--- src/rtl/grid_mem_arbiter_if.sv ---
// Bus bundle between the grid controller, video fetch, arbiter and grid RAM.
// GRID_ARB_LOCK_EN adds the game_lock signal.
interface grid_mem_arbiter_if;
  logic       game_req;
  logic       game_we;
  logic [7:0] game_addr;
  logic [7:0] game_wdata;
  logic       game_gnt;
  logic       game_rvalid;
  logic [7:0] game_rdata;
  logic       vid_req;
  logic [7:0] vid_addr;
  logic       vid_gnt;
  logic       vid_rvalid;
  logic [7:0] vid_rdata;
  logic [7:0] mem_addr;
  logic [7:0] mem_wdata;
  logic       mem_we;
  logic [7:0] mem_rdata;
`ifdef GRID_ARB_LOCK_EN
  logic       game_lock;
`endif

  // Requester and RAM side of the bus.
  modport master (
    output game_req, game_we, game_addr, game_wdata,
    input  game_gnt, game_rvalid, game_rdata,
    output vid_req, vid_addr,
    input  vid_gnt, vid_rvalid, vid_rdata,
    input  mem_addr, mem_wdata, mem_we,
    output mem_rdata
`ifdef GRID_ARB_LOCK_EN
    , output game_lock
`endif
  );

  // Arbiter side of the bus.
  modport slave (
    input  game_req, game_we, game_addr, game_wdata,
    output game_gnt, game_rvalid, game_rdata,
    input  vid_req, vid_addr,
    output vid_gnt, vid_rvalid, vid_rdata,
    output mem_addr, mem_wdata, mem_we,
    input  mem_rdata
`ifdef GRID_ARB_LOCK_EN
    , input game_lock
`endif
  );
endinterface

--- src/rtl/grid_mem_arbiter.sv ---
// Arbiter sharing the single-port grid RAM between the game FSM and video
// fetch. Video wins by default; a run counter bounds how long game can wait.
// Optional macro GRID_ARB_LOCK_EN adds game_lock, which keeps video off the
// RAM while game owns it.
//
// state    | meaning
// IDLE     | no grant last cycle
// GNT_GAME | game owned the RAM last cycle (also held while locked and idle)
// GNT_VID  | video owned the RAM last cycle
module grid_mem_arbiter #(
  parameter int          GRID_DEPTH  = 252,
  parameter logic [7:0]  OOR_DATA    = 8'h08,
  parameter int          MAX_VID_RUN = 4
) (
  input logic               clk,
  input logic               reset,
  grid_mem_arbiter_if.slave bus
);

  localparam logic [8:0] DEPTH_LIM = 9'(GRID_DEPTH);
  localparam logic [3:0] MAX_RUN   = 4'(MAX_VID_RUN);

  typedef enum logic [1:0] {IDLE, GNT_GAME, GNT_VID} owner_t;

  owner_t     last_owner, next_owner;
  logic [3:0] vid_run_cnt;
  logic       game_gnt_c, vid_gnt_c;
  logic       game_oor, vid_oor, lock_hold;
  logic       game_rd_pend, vid_rd_pend, game_oor_pend, vid_oor_pend;
  logic [7:0] game_rdata_q, vid_rdata_q, game_rdata_c, vid_rdata_c;

  assign game_oor = {1'b0, bus.game_addr} >= DEPTH_LIM;
  assign vid_oor  = {1'b0, bus.vid_addr} >= DEPTH_LIM;

`ifdef GRID_ARB_LOCK_EN
  assign lock_hold = bus.game_lock && (last_owner == GNT_GAME);
`else
  assign lock_hold = 1'b0;
`endif

  // Grant decision and next owner; nothing is granted while in reset.
  always_comb begin
    game_gnt_c = 1'b0;
    vid_gnt_c  = 1'b0;
    next_owner = IDLE;
    if (!reset) begin
      if (bus.vid_req && !lock_hold &&
          !(bus.game_req && (vid_run_cnt == MAX_RUN))) begin
        vid_gnt_c  = 1'b1;
        next_owner = GNT_VID;
      end else if (bus.game_req) begin
        game_gnt_c = 1'b1;
        next_owner = GNT_GAME;
      end else if (lock_hold) begin
        // Keep ownership across idle cycles so the lock stays effective.
        next_owner = GNT_GAME;
      end
    end
  end

  // RAM drive and read-data return; rdata holds its last value between reads.
  always_comb begin
    bus.game_gnt  = game_gnt_c;
    bus.vid_gnt   = vid_gnt_c;
    bus.mem_addr  = game_gnt_c ? bus.game_addr : (vid_gnt_c ? bus.vid_addr : 8'h00);
    bus.mem_we    = game_gnt_c && bus.game_we && !game_oor;
    bus.mem_wdata = game_gnt_c ? bus.game_wdata : 8'h00;
    game_rdata_c  = game_rd_pend ? (game_oor_pend ? OOR_DATA : bus.mem_rdata) : game_rdata_q;
    vid_rdata_c   = vid_rd_pend ? (vid_oor_pend ? OOR_DATA : bus.mem_rdata) : vid_rdata_q;
    bus.game_rvalid = game_rd_pend && !reset;
    bus.vid_rvalid  = vid_rd_pend && !reset;
    bus.game_rdata  = reset ? 8'h00 : game_rdata_c;
    bus.vid_rdata   = reset ? 8'h00 : vid_rdata_c;
  end

  // Owner, starvation counter, read-pending flags and held read data.
  always_ff @(posedge clk) begin
    if (reset) begin
      last_owner    <= IDLE;
      vid_run_cnt   <= 4'd0;
      game_rd_pend  <= 1'b0;
      vid_rd_pend   <= 1'b0;
      game_oor_pend <= 1'b0;
      vid_oor_pend  <= 1'b0;
      game_rdata_q  <= 8'h00;
      vid_rdata_q   <= 8'h00;
    end else begin
      last_owner <= next_owner;
      if (game_gnt_c || !bus.game_req)
        vid_run_cnt <= 4'd0;
      else if (vid_gnt_c && (vid_run_cnt != MAX_RUN))
        vid_run_cnt <= vid_run_cnt + 4'd1;
      game_rd_pend  <= game_gnt_c && !bus.game_we;
      vid_rd_pend   <= vid_gnt_c;
      game_oor_pend <= game_oor;
      vid_oor_pend  <= vid_oor;
      game_rdata_q  <= game_rdata_c;
      vid_rdata_q   <= vid_rdata_c;
    end
  end

endmodule

--- src/flat_wrapper.sv ---
// flat-port wrapper written by rule: the top's interface ports become plain ports
module grid_mem_arbiter_flat 
#(
  parameter int          GRID_DEPTH  = 252,
  parameter logic [7:0]  OOR_DATA    = 8'h08,
  parameter int          MAX_VID_RUN = 4
)
  (clk, reset, bus_game_req, bus_game_we, bus_game_addr, bus_game_wdata, bus_game_gnt, bus_game_rvalid, bus_game_rdata, bus_vid_req, bus_vid_addr, bus_vid_gnt, bus_vid_rvalid, bus_vid_rdata, bus_mem_addr, bus_mem_wdata, bus_mem_we, bus_mem_rdata);
  grid_mem_arbiter_if bus_i ();
  input logic clk;
  input logic reset;
  input wire logic [$bits(bus_i.game_req)-1:0] bus_game_req;
  input wire logic [$bits(bus_i.game_we)-1:0] bus_game_we;
  input wire logic [$bits(bus_i.game_addr)-1:0] bus_game_addr;
  input wire logic [$bits(bus_i.game_wdata)-1:0] bus_game_wdata;
  output wire logic [$bits(bus_i.game_gnt)-1:0] bus_game_gnt;
  output wire logic [$bits(bus_i.game_rvalid)-1:0] bus_game_rvalid;
  output wire logic [$bits(bus_i.game_rdata)-1:0] bus_game_rdata;
  input wire logic [$bits(bus_i.vid_req)-1:0] bus_vid_req;
  input wire logic [$bits(bus_i.vid_addr)-1:0] bus_vid_addr;
  output wire logic [$bits(bus_i.vid_gnt)-1:0] bus_vid_gnt;
  output wire logic [$bits(bus_i.vid_rvalid)-1:0] bus_vid_rvalid;
  output wire logic [$bits(bus_i.vid_rdata)-1:0] bus_vid_rdata;
  output wire logic [$bits(bus_i.mem_addr)-1:0] bus_mem_addr;
  output wire logic [$bits(bus_i.mem_wdata)-1:0] bus_mem_wdata;
  output wire logic [$bits(bus_i.mem_we)-1:0] bus_mem_we;
  input wire logic [$bits(bus_i.mem_rdata)-1:0] bus_mem_rdata;
  assign bus_i.game_req = bus_game_req;
  assign bus_i.game_we = bus_game_we;
  assign bus_i.game_addr = bus_game_addr;
  assign bus_i.game_wdata = bus_game_wdata;
  assign bus_game_gnt = bus_i.game_gnt;
  assign bus_game_rvalid = bus_i.game_rvalid;
  assign bus_game_rdata = bus_i.game_rdata;
  assign bus_i.vid_req = bus_vid_req;
  assign bus_i.vid_addr = bus_vid_addr;
  assign bus_vid_gnt = bus_i.vid_gnt;
  assign bus_vid_rvalid = bus_i.vid_rvalid;
  assign bus_vid_rdata = bus_i.vid_rdata;
  assign bus_mem_addr = bus_i.mem_addr;
  assign bus_mem_wdata = bus_i.mem_wdata;
  assign bus_mem_we = bus_i.mem_we;
  assign bus_i.mem_rdata = bus_mem_rdata;
  grid_mem_arbiter #(.GRID_DEPTH(GRID_DEPTH), .OOR_DATA(OOR_DATA), .MAX_VID_RUN(MAX_VID_RUN)) u_core (.clk(clk), .reset(reset), .bus(bus_i));
endmodule
--- config.mk ---
export PLATFORM = ihp-sg13g2
export DESIGN_NAME = grid_mem_arbiter_flat
export DESIGN_NICKNAME = d
export VERILOG_FILES = /design/src/rtl/grid_mem_arbiter_if.sv /design/src/rtl/grid_mem_arbiter.sv /design/src/flat_wrapper.sv
export SDC_FILE = /design/constraint.sdc
export NUM_CORES = 1
export LEC_CHECK = 0
export ABC_AREA = 1
export BUFFER_PORTS_ARGS = -buffer_cell sg13g2_buf_4
export CORE_MARGIN = 20
export CORE_UTILIZATION = 49
export DETAILED_ROUTE_END_ITERATION = 16
export PLACE_DENSITY_LB_ADDON = 0.15
export SYNTH_ARGS = -nofsm -noshare
export SYNTH_HDL_FRONTEND = slang
export SYNTH_SLANG_ARGS = --single-unit
--- constraint.sdc ---
create_clock -name clk -period 1.2 [get_ports clk]
set_input_delay 0.12 -clock clk [delete_from_list [all_inputs] [get_ports clk]]
set_output_delay 0.12 -clock clk [all_outputs]
set_load 0.02 [all_outputs]
==> results of run 1 <==
-- routing by layer --
metal | up-vias | share of wire, % | track usage [%]
Metal1 | 693 | - | -
Metal2 | 706 | 48 | 20.2
Metal3 | 109 | 43 | 13.4
Metal4 | 2 | 8.4 | 0.477
Metal5 | - | 0.086 | 0
-- worst register-to-register path: cells and delay by family (launching register included) --
| kind | cells | stage delay (ps) |
|---|---|---|
| buffers and inverters | 4 | 350 |
| flip-flops | 1 | 230 |
| AND/OR/NAND/NOR | 4 | 320 |
-- cell usage after synthesis (all sizes together) --
cell type / number / share of area (%)
nor2: 29 / 11
dfrbpq: 24 / 54
a22oi: 14 / 6.9
nand2: 14 / 5.0
nand3: 13 / 5.4
inv: 10 / 2.6
nand4: 9 / 4.5
nor2b: 8 / 4.5
buf: 6 / 3.2
nor3: 3 / 1.2
a21oi: 2 / 0.83
o21ai: 2 / 0.83
tiehi: 1 / 0.33
xnor2: 1 / 0.66
-- cell type report --
| type | instances | share of cell area [%] |
|---|---|---|
| tie | 24 | 4.68 |
| inverter | 10 | 1.51 |
| clock buffer | 5 | 1.22 |
| sequential | 24 | 31.7 |
| multi-input combinational | 95 | 24.3 |
| timing repair buffer | 93 | 36.6 |
-- sequential cells by signal, indices dropped and copies added, names as in the netlist --
register / count
u_core.vid_rd_pend: 1
u_core.game_oor_pend: 1
u_core.game_rd_pend: 1
u_core.vid_rdata_q: 8
u_core.vid_oor_pend: 1
u_core.vid_run_cnt: 4
u_core.game_rdata_q: 8
-- through the flow --
stage                     setup TNS [ps]  instance area (um^2)
after global routing               -2370                  3720
after floorplan                        0                  2360
after global placement                 0                  3430
after detailed placement               0                  3430
final                              -1210                  3720
after CTS                          -6.70                  3520
-- power by group through the flow --
stage               Sequential [mW]  Combinational, mW  Clock (mW)
floorplan                      1.12              0.104           0
global placement               1.12              0.237           0
detailed placement             1.12              0.247           0
CTS                            1.10              0.252       0.249
global route                   1.10              0.305       0.284
finish                         1.10              0.289       0.260
-- what timing repair did --
item	CTS	global route
gates resized for setup	5	23
endpoints found under the setup margin	16	25
setup buffers	4	6
pin swaps	1	10
cloned	0	0
hold endpoints to repair	0	0
-- worst paths after layout --
kind | from | to | cells past startpoint
worst max-delay path | u_core.vid_run_cnt[2] | bus_mem_we | 8
worst min-delay path | bus_game_we | u_core.game_rd_pend | 2
worst max register to register | u_core.vid_run_cnt[2] | u_core.vid_run_cnt[3] | 8
worst min register to register | u_core.game_rdata_q[6] | u_core.game_rdata_q[6] | 2
-- logic make-up (layout without fill, tap and decap cells) --
family                 Yosys count  after routing  share of synthesized area, %
AND/OR/NAND/NOR                 76             76                          31.1
flip-flops                      24             24                          53.6
AO/OA/AOI/OAI                   18             18                          8.57
buffers and inverters           16            108                          5.79
other                            1             24                         0.331
XOR/XNOR                         1              1                         0.661
==> results.cfg, run 1 <==
[routing]
drtIter0Drc = 148
wl_metal2_um = 3910
dr.pass1.iters = 4
wl_per_cell_um = 32.4
drc = 0
dr_wl_metal4_um = 682
ant_nets = 0
vias = 1510
wl_metal3_um = 3530
avgViaCountPerCell = 6.02
drt_wl_total_um = 8140

[timing]
setup-violations-final = 19
fin_crit_sh_pct = 108
max_freq_mhz = 770
slew_headroom_pct = 92.3
hold_viol_final = 0
rsz0062_at_grt = true
tightest_slew_ps = 194
finalHoldWorstSlack_ps = 45.1
drv_fanout = 0
skew_ps = 21.0
slew_violations = 0
min_period_ps = 1300
finalWorstSetupSlack_ps = -98.8

[run_status]
violations = setup timing
status = complete, but fails checks

[clocking]
cts_tree = built
numCtsBuffers = 5
clock_sinks = 24
insertion_delay_ps = 220
cts.clk_slew.worst_paths_ps = 90
ctsHoldBuffers = 0
cts_buffer_depth = 2
clockRootBuffer = buf_2
h-tree-depth = 2

[critical_path]
crit_type = reg2out
crit_family = simple AND/OR/NAND/NOR gates
cp_slowest_cell = dfrbpq_1
path_cells = inv_2 -> nor2_2 -> nand3_1 -> nand2_2 -> nand2_2 -> buf_1 -> nor2_2 -> buf_4
path_buf_inv = 3
worst_ep_arrival_time_ps = 1180
endpoint_kind = output pin
critPathMaxStageDelay_ps = 240
worstPathRequired_ps = 1080
path_max_fanout = 4
regToRegSetupSlack_ps = 170
cp-start-kind = register

[finish]
layout.area.seq_mm2 = 0.00118
layout_commonest_cell = buf_4
multiInputGateArea_um2 = 904
antenna_cells = 0
fin_nets = 290
syn_to_final_growth_pct = 69.6
n_fill_cell = 98
utilization_pct = 92.3
layout-drive-gt1-share_pct = 43.4
layout_common_cells = buf_4 (65), tiehi (24), nor2_1 (22), dfrbpq_1 (22), a22oi_1 (14)
final_cells = 251

[power]
finalPower_mw = 1.65
switching_share_pct = 19.5
power_leakage_nw = 64.1
seqPwrFrac_pct = 66.8
p_sw_uw = 322
clkPwrFrac_pct = 15.8
p_int_mw = 1.33
cellPowerDensity_mw_per_mm2 = 444
ir_drop_mv = 4.46
p_comb_share_pct = 17.5

[die]
core_mm2 = 0.00404
die_area_mm2 = 0.0114
io_pins = 74
fp-row-count = 16
die_h_um = 107
taps = 0
die_w_um = 107
start_util_pct = 54.4

[yosys]
synthesis.area_mm2 = 0.00220
yosys_warnings = 1
seq_area_frac_synth_pct = 53.6
ys_seq_elements = 24
synthesis.instances = 136
postSynthAreaPerCell_um2 = 16.1
synth.distinct_cells = 21

[placed_design]
dp_slack_ps = 86.0
portBuffers = 73
dpl.hpwl_um = 5480
dp_cells = 236
place.gp.congestion = 0.617

[global_route]
antenna_found_initial = 0
grt_max_degree = 9
grt_pass1_wl_um = 9840
grt_usage_pct = 8.30
grt_overflow = 0
grt_pass1_vias = 1379

[min_path]
hold_path_class = in2reg

[run]
drv_cap = 0
Note: power is estimated with default switching activity, not from simulation.
==> run 2, diff against run 1 <==
--- a/config.mk
+++ b/config.mk
@@ -7,8 +7,11 @@
 export LEC_CHECK = 0
 export ABC_AREA = 1
 export BUFFER_PORTS_ARGS = -buffer_cell sg13g2_buf_4
+export CELL_PAD_IN_SITES_DETAIL_PLACEMENT = 2
+export CELL_PAD_IN_SITES_GLOBAL_PLACEMENT = 2
+export CORE_ASPECT_RATIO = 0.8
 export CORE_MARGIN = 20
-export CORE_UTILIZATION = 49
+export CORE_UTILIZATION = 29
 export DETAILED_ROUTE_END_ITERATION = 16
 export PLACE_DENSITY_LB_ADDON = 0.15
 export SYNTH_ARGS = -nofsm -noshare
==> run 2 against run 1 <==
Against the previous run: the flow still finishes with violations (setup timing); sequential power about the same; flip-flop and latch count unchanged; critical path depth unchanged; fmax up 5.6%; die area up 41%; clock skew down 19 ps; power up 5.6%; design area up 3.9%; clock power up 27%; non-clock buffer count up 5; worst hold slack better by 13 ps.
==> results.cfg, run 2 (synthesis results as in run 1) <==
[timing]
setup-violations-final = 6
skew_ps = 1.83
max_freq_mhz = 813
hold_viol_final = 0
setup_tns_ps = -68.7
finalHoldWorstSlack_ps = 57.7
slew_violations = 0
fin_crit_sh_pct = 103
min_period_ps = 1230
tightest_slew_ps = 182
drv_fanout = 0
rsz0062_at_grt = true
slew_headroom_pct = 92.7
finalWorstSetupSlack_ps = -30.0

[routing]
ant_nets = 0
drt_wl_total_um = 7740
drc = 0
wl_per_cell_um = 30.2
dr.pass1.iters = 4
drtIter0Drc = 57
wl_metal2_um = 4510
dr_wl_metal4_um = 59
wl_metal3_um = 3160
vias = 1358
avgViaCountPerCell = 5.30

[min_path]
hold_path_class = in2reg

[finish]
layout_common_cells = buf_4 (62), tiehi (24), nor2_1 (22)
antenna_cells = 0
layout_commonest_cell = buf_4
utilization_pct = 55.6
layout-drive-gt1-share_pct = 44.9
reg_top3 = u_core.game_rdata_q (8), u_core.vid_rdata_q (8), u_core.vid_run_cnt (4)
fin_nets = 295
n_fill_cell = 422
final_area_mm2 = 0.00387
final_cells = 256
syn_to_final_growth_pct = 76.3

[power]
seqPwrFrac_pct = 63.8
clkPwrFrac_pct = 19.0
switching_share_pct = 18.2
power_leakage_nw = 227
cellPowerDensity_mw_per_mm2 = 451
p_int_mw = 1.43
ir_drop_mv = 11.2
finalPower_mw = 1.74
p_sw_uw = 318
p_comb_share_pct = 17.3

[clocking]
cts_tree = built
clockRootBuffer = buf_4
clock_sinks = 24
h-tree-depth = 2
numCtsBuffers = 5
cts_buffer_depth = 2
ctsHoldBuffers = 0
cts.clk_slew.worst_paths_ps = 50
insertion_delay_ps = 190

[critical_path]
path_max_fanout = 8
worstPathRequired_ps = 1080
path_cells = inv_4 -> nor2_2 -> nand3_1 -> nand2_2 -> buf_8 -> nand3_1 -> nand2_2 -> buf_8
crit_family = simple AND/OR/NAND/NOR gates
endpoint_kind = output pin
cp-start-kind = register
critPathMaxStageDelay_ps = 210
crit_type = reg2out
cp_slowest_cell = dfrbpq_2
path_buf_inv = 3
worst_ep_arrival_time_ps = 1110

[die]
fp-row-count = 19
die_h_um = 118
core_mm2 = 0.00696
start_util_pct = 31.5
taps = 0
die_area_mm2 = 0.0162
die_w_um = 137
io_pins = 74

[placed_design]
dpl.hpwl_um = 6180
portBuffers = 73
dp_slack_ps = 13.3
place.gp.congestion = 0.574
dp_cells = 236
place_area_mm2 = 0.00343

[global_route]
grt_overflow = 0
grt_usage_pct = 6.48
grt_max_degree = 9
grt_pass1_wl_um = 11500
antenna_found_initial = 0
grt_pass1_vias = 1519

[run_status]
violations = setup timing
status = complete, but fails checks

[run]
drv_cap = 0
## run 2: changes by cell type in the layout (fill, tap and decap cells not counted), moves of 2 or more
cell	previous run	this run
nand2_1	8	5
inv_4	0	2
buf_1	12	17
buf_2	8	4
nand2_2	6	9
buf_8	13	20
buf_4	65	62
## run 2: what timing repair did
item	CTS	global route
endpoints found under the setup margin	16	30
resized for setup	16	24
pin swaps	4	7
setup buffers	8	8
## run 2: power by group through the flow
stage	clock network, mW	registers, mW	logic [mW]
3_5_place_dp	0	1.13	0.253
5_1_grt	0.363	1.11	0.324
3_3_place_gp	0	1.12	0.242
6_report	0.331	1.11	0.301
2_1_floorplan	0	1.12	0.104
4_1_cts	0.337	1.11	0.267
## run 2: routing by layer
| layer | part of all wire (%) | up-vias | global-route usage, % |
|---|---|---|---|
| Metal5 | 0 | - | 0 |
| Metal3 | 41 | 12 | 9.65 |
| Metal2 | 58 | 640 | 17.3 |
| Metal1 | - | 706 | - |
| Metal4 | 0.76 | 0 | 0 |
## run 2: layout make-up
type	instances	area, um^2	share of cell area (%)
Clock buffer	5	72.6	1.88
Inverter	10	65.3	1.69
Multi-Input combinational cell	95	918	23.7
Sequential cell	24	1180	30.5
Tie cell	24	174	4.50
Timing Repair Buffer	98	1460	37.7
## run 2: final timing paths
check	end	cells after the start	from	slack (ps)
setup reg to reg	u_core.vid_rd_pend	10	u_core.vid_run_cnt[2]	100
setup / recovery	bus_mem_addr[0]	8	u_core.vid_run_cnt[2]	-30
hold / removal	u_core.game_rd_pend	2	bus_game_we	60
hold reg to reg	u_core.game_rdata_q[6]	2	u_core.game_rdata_q[6]	340
==> run 3, diff against run 2 <==
--- a/config.mk
+++ b/config.mk
@@ -14,6 +14,7 @@
 export CORE_UTILIZATION = 29
 export DETAILED_ROUTE_END_ITERATION = 16
 export PLACE_DENSITY_LB_ADDON = 0.15
+export SETUP_SLACK_MARGIN = 0.1
 export SYNTH_ARGS = -nofsm -noshare
 export SYNTH_HDL_FRONTEND = slang
 export SYNTH_SLANG_ARGS = --single-unit
==> run 3 against run 2 <==
Against the previous run: the run still ends with setup timing unresolved; cell count is 1.6% higher; critical path depth is 2 higher; count of clock-buffer cells in the layout stayed put; first-iteration DRC count is 42% lower; wire length is 4.7% higher; non-clock buffer count is 4 higher; utilization is 1.8 points higher; clock skew is 1.2 ps higher; sequential share of layout area is 0.91 points lower; global-route usage is 0.12 points higher; register-to-register slack better by 50 ps.
==> results.cfg, run 3 (synthesis results as in run 1) <==
[clocking]
ctsHoldBuffers = 0
insertion_delay_ps = 200
cts.clk_slew.worst_paths_ps = 50
numCtsBuffers = 5
cts_buffer_depth = 2
clock_sinks = 24
h-tree-depth = 2
clockRootBuffer = buf_4
cts_tree = built

[run]
drv_cap = 0

[global_route]
grt_pass1_wl_um = 11700
grt_pass1_vias = 1542
grt_usage_pct = 6.61
antenna_found_initial = 0
grt_max_degree = 9
grt_overflow = 0

[die]
io_pins = 74
taps = 0
die_h_um = 118
die_w_um = 137
fp-row-count = 19
die_area_mm2 = 0.0162
start_util_pct = 31.5
core_mm2 = 0.00696

[timing]
drv_fanout = 0
slew_violations = 0
min_period_ps = 1250
rsz0062_at_grt = true
tightest_slew_ps = 200
finalWorstSetupSlack_ps = -54.6
slew_headroom_pct = 92.0
setup-violations-final = 10
fin_crit_sh_pct = 105
setup_tns_ps = -205
skew_ps = 3.00
max_freq_mhz = 797
hold_viol_final = 0

[finish]
fin_nets = 299
layout-drive-gt1-share_pct = 48.5
final_area_mm2 = 0.00400
syn_to_final_growth_pct = 82.0
reg_top3 = u_core.game_rdata_q (8), u_core.vid_rdata_q (8), u_core.vid_run_cnt (4)
final_cells = 260
layout_commonest_cell = buf_4
n_fill_cell = 423
layout_common_cells = buf_4 (62), buf_8 (24), tiehi (24)
antenna_cells = 0

[run_status]
status = complete, but fails checks
violations = setup timing

[critical_path]
crit_path_start = u_core.vid_run_cnt[0]
crit_type = reg2out
rr_startpoint = u_core.vid_run_cnt[0]
endpoint_kind = output pin
path_max_fanout = 4
worst_ep_arrival_time_ps = 1130
worstPathRequired_ps = 1080
cp-start-kind = register

[power]
finalPower_mw = 1.77
ir_drop_mv = 2.87
power_leakage_nw = 220
cellPowerDensity_mw_per_mm2 = 442

[placed_design]
portBuffers = 73
place.gp.congestion = 0.574
place_area_mm2 = 0.00343
dpl.hpwl_um = 6180
dp_cells = 236

[routing]
drtIter0Drc = 33
drt_wl_total_um = 8100
ant_nets = 0
vias = 1375
wl_per_cell_um = 31.1
dr.pass1.iters = 3
drc = 0
avgViaCountPerCell = 5.29

[min_path]
hold_path_class = in2reg
hp-start = bus_game_we
-- run 3: worst paths after layout --
kind,endpoint,slack [ps],cells past startpoint
max,bus_vid_gnt,-50,10
max reg2reg,u_core.vid_rd_pend,150,10
min reg2reg,u_core.game_rdata_q[6],340,2
min,u_core.game_rd_pend,60,2
-- run 3: worst max-delay path, stage by stage, from the launching register on --
cell      delay, ps
dfrbpq_2        200
nor2_2           70
nand3_1         110
buf_4           110
buf_1            70
buf_1            70
buf_1            60
buf_1            60
nand3_1          50
inv_1            60
buf_8            80
-- run 3: layer usage --
metal	track usage, %	vias to the layer above	routed length, um	share of wire, %
Metal3	9.84	10	3240	40
Metal2	17.7	657	4850	60
Metal5	0	-	0	0
Metal1	-	708	-	-
Metal4	0	0	13	0.16
-- run 3: final cells by class --
class	instances	area [um^2]	share of cell area (%)
repair buffers	102	1550	38.8
flip-flops and latches	24	1180	29.6
multi-input cells	95	951	23.8
tie cells	24	174	4.36
clock buffers	5	72.6	1.82
inverters	10	65.3	1.63
-- run 3: through the flow --
step	hold WS [ps]	utilization (%)	worst slack, ps
2_1_floorplan	174	-	370
3_3_place_gp	255	49.2	154
3_5_place_dp	259	49.2	13.3
4_1_cts	53.9	54.6	-48.8
5_1_grt	46.4	57.4	-140
6_report	55.5	57.4	-54.6
-- run 3: what timing repair did --
| action | CTS | global route |
|---|---|---|
| endpoints found under the setup margin | 30 | 35 |
| gates resized for setup | 31 | 26 |
| setup buffers | 12 | 7 |
| pin swaps | 6 | 8 |
-- run 3: power breakdown --
group | internal [mW] | switching (mW)
Combinational | 0.172 | 0.141
Clock | 0.154 | 0.187
Sequential | 1.11 | 0.00567
Total | 1.43 | 0.334
